## config.mk

```make
export PLATFORM = ihp-sg13g2
export DESIGN_NAME = registro_universal_n
export DESIGN_NICKNAME = d
export VERILOG_FILES = /design/src/rtl/registro_universal_n.sv
export SDC_FILE = /design/constraint.sdc
export NUM_CORES = 1
export LEC_CHECK = 0
export ABC_AREA = 1
export BUFFER_PORTS_ARGS = -buffer_cell sg13g2_buf_2
export CAP_MARGIN = 30
export CORE_AREA = 18 18 81 84
export CTS_BUF_LIST = sg13g2_buf_2 sg13g2_buf_4 sg13g2_buf_8
export CTS_CLUSTER_DIAMETER = 200
export DETAILED_ROUTE_END_ITERATION = 10
export DIE_AREA = 0 0 99 102
export PLACE_DENSITY = 0.78
export SYNTH_ARGS = -nofsm -noshare
export SYNTH_HDL_FRONTEND = slang
export SYNTH_SLANG_ARGS = --single-unit
```

## constraint.sdc

```tcl
create_clock -name clock -period 2.8 [get_ports clock]
set_clock_uncertainty 0.05 [all_clocks]
set_input_delay 0.14 -clock clock [delete_from_list [all_inputs] [get_ports clock]]
set_output_delay 0.14 -clock clock [all_outputs]
set_load 0.01 [all_outputs]
```

## src/rtl/registro_universal_n.sv

```systemverilog
`default_nettype none
// ============================================================================
// registro_universal_n : N-bit universal shift register with multi-step runs
// Optional rotate modes via SHREG_ROTATE_EN.    Revision: 1.0
// ============================================================================
module registro_universal_n #(
  parameter int                WIDTH     = 8,
  parameter logic [WIDTH-1:0]  RESET_VAL = '1,
  parameter int                CNT_W     = $clog2(WIDTH) + 1
) (
  input  logic             clock,
  input  logic             reset,
  input  logic             en,
  input  logic [2:0]       mode,
  input  logic             sr_in,
  input  logic             sl_in,
  input  logic [WIDTH-1:0] p_in,
  input  logic             start,
  input  logic             dir,
  input  logic [CNT_W-1:0] amount,
  output logic [WIDTH-1:0] q,
  output logic             so_r,
  output logic             so_l,
  output logic             busy,
  output logic             done
);

  typedef enum logic [0:0] {IDLE = 1'b0, RUN = 1'b1} state_t;

  localparam logic [CNT_W-1:0] MAX_STEPS = CNT_W'(WIDTH);

  state_t           state;
  logic [CNT_W-1:0] cnt;
  logic             dir_r;
  logic [WIDTH-1:0] q_op;
  logic [WIDTH-1:0] q_step;
  logic [CNT_W-1:0] amt_clamped;

  assign so_r = q[0];
  assign so_l = q[WIDTH-1];
  assign busy = (state == RUN);

  assign amt_clamped = (amount > MAX_STEPS) ? MAX_STEPS : amount;
  assign q_step      = dir_r ? {q[WIDTH-2:0], sl_in} : {sr_in, q[WIDTH-1:1]};

  always_comb begin
    q_op = q;
    case (mode)
      3'b001:  q_op = {sr_in, q[WIDTH-1:1]};
      3'b010:  q_op = {q[WIDTH-2:0], sl_in};
      3'b011:  q_op = p_in;
`ifdef SHREG_ROTATE_EN
      3'b100:  q_op = {q[0], q[WIDTH-1:1]};
      3'b101:  q_op = {q[WIDTH-2:0], q[WIDTH-1]};
`endif
      3'b110:  q_op = {q[WIDTH-1], q[WIDTH-1:1]};
      default: q_op = q;
    endcase
  end

  // done defaults low every edge so it can only ever be a one-cycle pulse
  always_ff @(posedge clock or posedge reset) begin
    if (reset) begin
      q     <= RESET_VAL;
      state <= IDLE;
      cnt   <= '0;
      dir_r <= 1'b0;
      done  <= 1'b0;
    end else begin
      done <= 1'b0;
      if (en) begin
        case (state)
          IDLE: begin
            if (start) begin
              cnt   <= amt_clamped;
              dir_r <= dir;
              state <= RUN;
            end else begin
              q <= q_op;
            end
          end
          RUN: begin
            if (cnt != '0) begin
              q   <= q_step;
              cnt <= cnt - CNT_W'(1);
            end else begin
              state <= IDLE;
              done  <= 1'b1;
            end
          end
          default: state <= IDLE;
        endcase
      end
    end
  end

endmodule
`default_nettype wire

```

==> flow_summary.ini <==
[cts]
htree_levels = 2
cts_tree = done
clock_path_buffers = 2
clock_latency_ns = 0.19
clock_sinks = 15
postCtsSetupBuffers = 0
cts_buffers = 5
path_clk_slew_ns = 0.06
cts_resized = 0
hold_buffers = 0
root_buffer = buf_2

[sta]
finalHoldViolations = 0
drv_fanout = 0
final_max_slew_viol_count = 0
worstMarginPinSlew_ns = 0.298
timing.fmax_mhz = 763
slew_headroom = 0.881
rsz0062_at_grt = no
period_needed_ns = 1.31
fin_setup_tns_ns = 0
setup_violations = 0
post-route-period-util = 0.468

[global_route]
antenna_found_initial = 0
grt_max_degree = 9
grt_pass1_wl_mm = 6.76
track_usage = 0.0596
overflow = 0
grt_pass1_vias = 1140

[floorplan]
start_util = 0.501
ios = 34
nWellTaps = 0
rows = 17
die_area_um2 = 10100
die_y_um = 102
coreArea_um2 = 4010
die_w_um = 99

[critical_path]
worst_setup_path_end_kind = register
critPathArrivalTime_ns = 1.33
start_kind = register
rr_endpoint = q[2]
critical_path.startpoint = busy
slowest_stage = dfrbpq_1
crit_chain = inv_1 -> buf_1 -> buf_1 -> buf_1 -> a21oi_1 -> o21ai_1 -> nor2b_2 -> nand2_2 -> nand2_2
r2r-start = busy
cp.required_ns = 2.82
r2r_slack_ns = 1.49
crit_path_frequent_cell = buf_1
reg2regPathDepth = 9
cpPeakStageDelay_ns = 0.24
worstSetupPathType = reg2reg
worstPathMaxFanout = 8
path_buf_inv = 4
path_delay_family = buffers and inverters

[synth]
synthCells = 167
synth-seq-cells = 15
syn-num-nets = 189
yosysSeqAreaShare = 0.366
synthesis.area_um2 = 2010
yosys_warnings = 1
syn_area_per_cell_um2 = 12.0
synth_cell_type_count = 19

[job]
maxCapViolCount = 0

[pwr]
max-vdd-ir-drop_v = 0.00227
power_density_nw_per_um2 = 427
totalPowerFinal_uw = 994
leakage_nw = 111

[status]
outcome = finished clean

[detailed_routing]
routed-wl-metal4_um = 86
wl_metal2_mm = 2.18
drtAntennaViolNets = 0
post_drt_wl_per_cell_um = 20.0
route.metal3.wl_mm = 1.88
viasPerCell = 5.49
drc = 0
first_pass_iters = 4
routed_wl_mm = 4.14
vias = 1137
drt_iter0_markers = 121

[placement]
dp_hpwl_mm = 3.43
post-place-cells = 201
place.gp.congestion = 0.507
port_buffers = 33

[cells_and_area]
layout-drive-gt1-share = 0.256
fin_nets = 230
area_growth_pct = 15.8
antenna_cells = 0
finalNonFillerCells = 207

[hold_path]
min_from = dir
hold_path_depth = 3
min_to = dir_r
hold_path_class = in2reg
kinds of logic after synthesis:
logic type | after synthesis | share of synthesized area
AOI/OAI and AO/OA | 26 | 0.120
xor gates and xnor gates | 1 | 0.00722
buffers and inverters | 24 | 0.0912
DFF | 15 | 0.366
and+or+nand+nor | 101 | 0.416
layout by cell type, fill, tap and decap left out, drive strengths merged:
master	instances
dfrbpq	15
nor2b	8
nand2	67
buf	46
nand3	14
nand2b	2
inv	18
o21ai	9
xnor2	1
nand3b	1
a22oi	3
a21oi	14
nor2	9
Yosys cell counts:
cell type	instances	area, um2
nand2_1	57	414
nand2b_1	2	18.1
a21oi_1	14	127
a22oi_1	3	32.5
inv_1	17	92.5
nor2b_1	5	45.4
nor2_2	2	21.8
nand2_2	10	109
nor2b_2	3	38.1
nor2_1	7	50.8
buf_1	2	14.5
xnor2_1	1	14.5
buf_8	1	23.6
buf_2	1	9.07
o21ai_1	9	81.6
buf_4	3	43.5
nand3_1	14	127
dfrbpq_1	15	735
nand3b_1	1	12.7
through the flow:
stage	worst slack, ns	area, um2	util	hold WS (ns)
4_1_cts	1.49	2330	0.581	0.0925
6_report	1.49	2330	0.581	0.0933
5_1_grt	1.38	2330	0.581	0.0854
3_3_place_gp	1.60	2280	0.568	0.236
3_5_place_dp	1.52	2280	0.568	0.238
2_1_floorplan	1.85	2010	-	0.193
metal layers:
| metal | part of all wire | global-route usage | vias up |
|---|---|---|---|
| Metal5 | 0 | 0 | - |
| Metal4 | 0.021 | 0 | 0 |
| Metal3 | 0.45 | 0.0870 | 18 |
| Metal2 | 0.53 | 0.158 | 500 |
| Metal1 | - | - | 619 |
worst max-delay path by stage:
stage	end	slack, ns	depth (start not counted)
floorplan	q[1]	1.85	9
global placement	q[3]	1.60	9
detailed placement	q[2]	1.52	9
CTS	q[0]	1.49	9
global route	q[0]	1.38	9
finish	q[2]	1.49	9
power by group:
part           internal (mW)  total [mW]  switching [mW]
sequential             0.421       0.467          0.0462
clock                 0.0365      0.0897          0.0532
combinational          0.188       0.437           0.249
total                  0.645       0.994           0.349
registers in the layout, indices dropped and copies added (netlist names):
name,count
busy,1
cnt,4
dir_r,1
done,1
q,8
worst reg2reg max path, stage delays in order (launching register included):
cell,delay [ns]
dfrbpq_1,0.24
inv_1,0.11
buf_1,0.17
buf_1,0.13
buf_1,0.15
a21oi_1,0.06
o21ai_1,0.05
nor2b_2,0.14
nand2_2,0.05
nand2_2,0.03
final cells by class:
type,count,area (um2)
Multi-Input combinational cell,128,1090
Timing Repair Buffer,41,357
Clock inverter,1,5.44
Fill cell,257,1680
Clock buffer,5,45.4
Sequential cell,15,735
Inverter,17,92.5
Power figures use the tool's default switching activity.
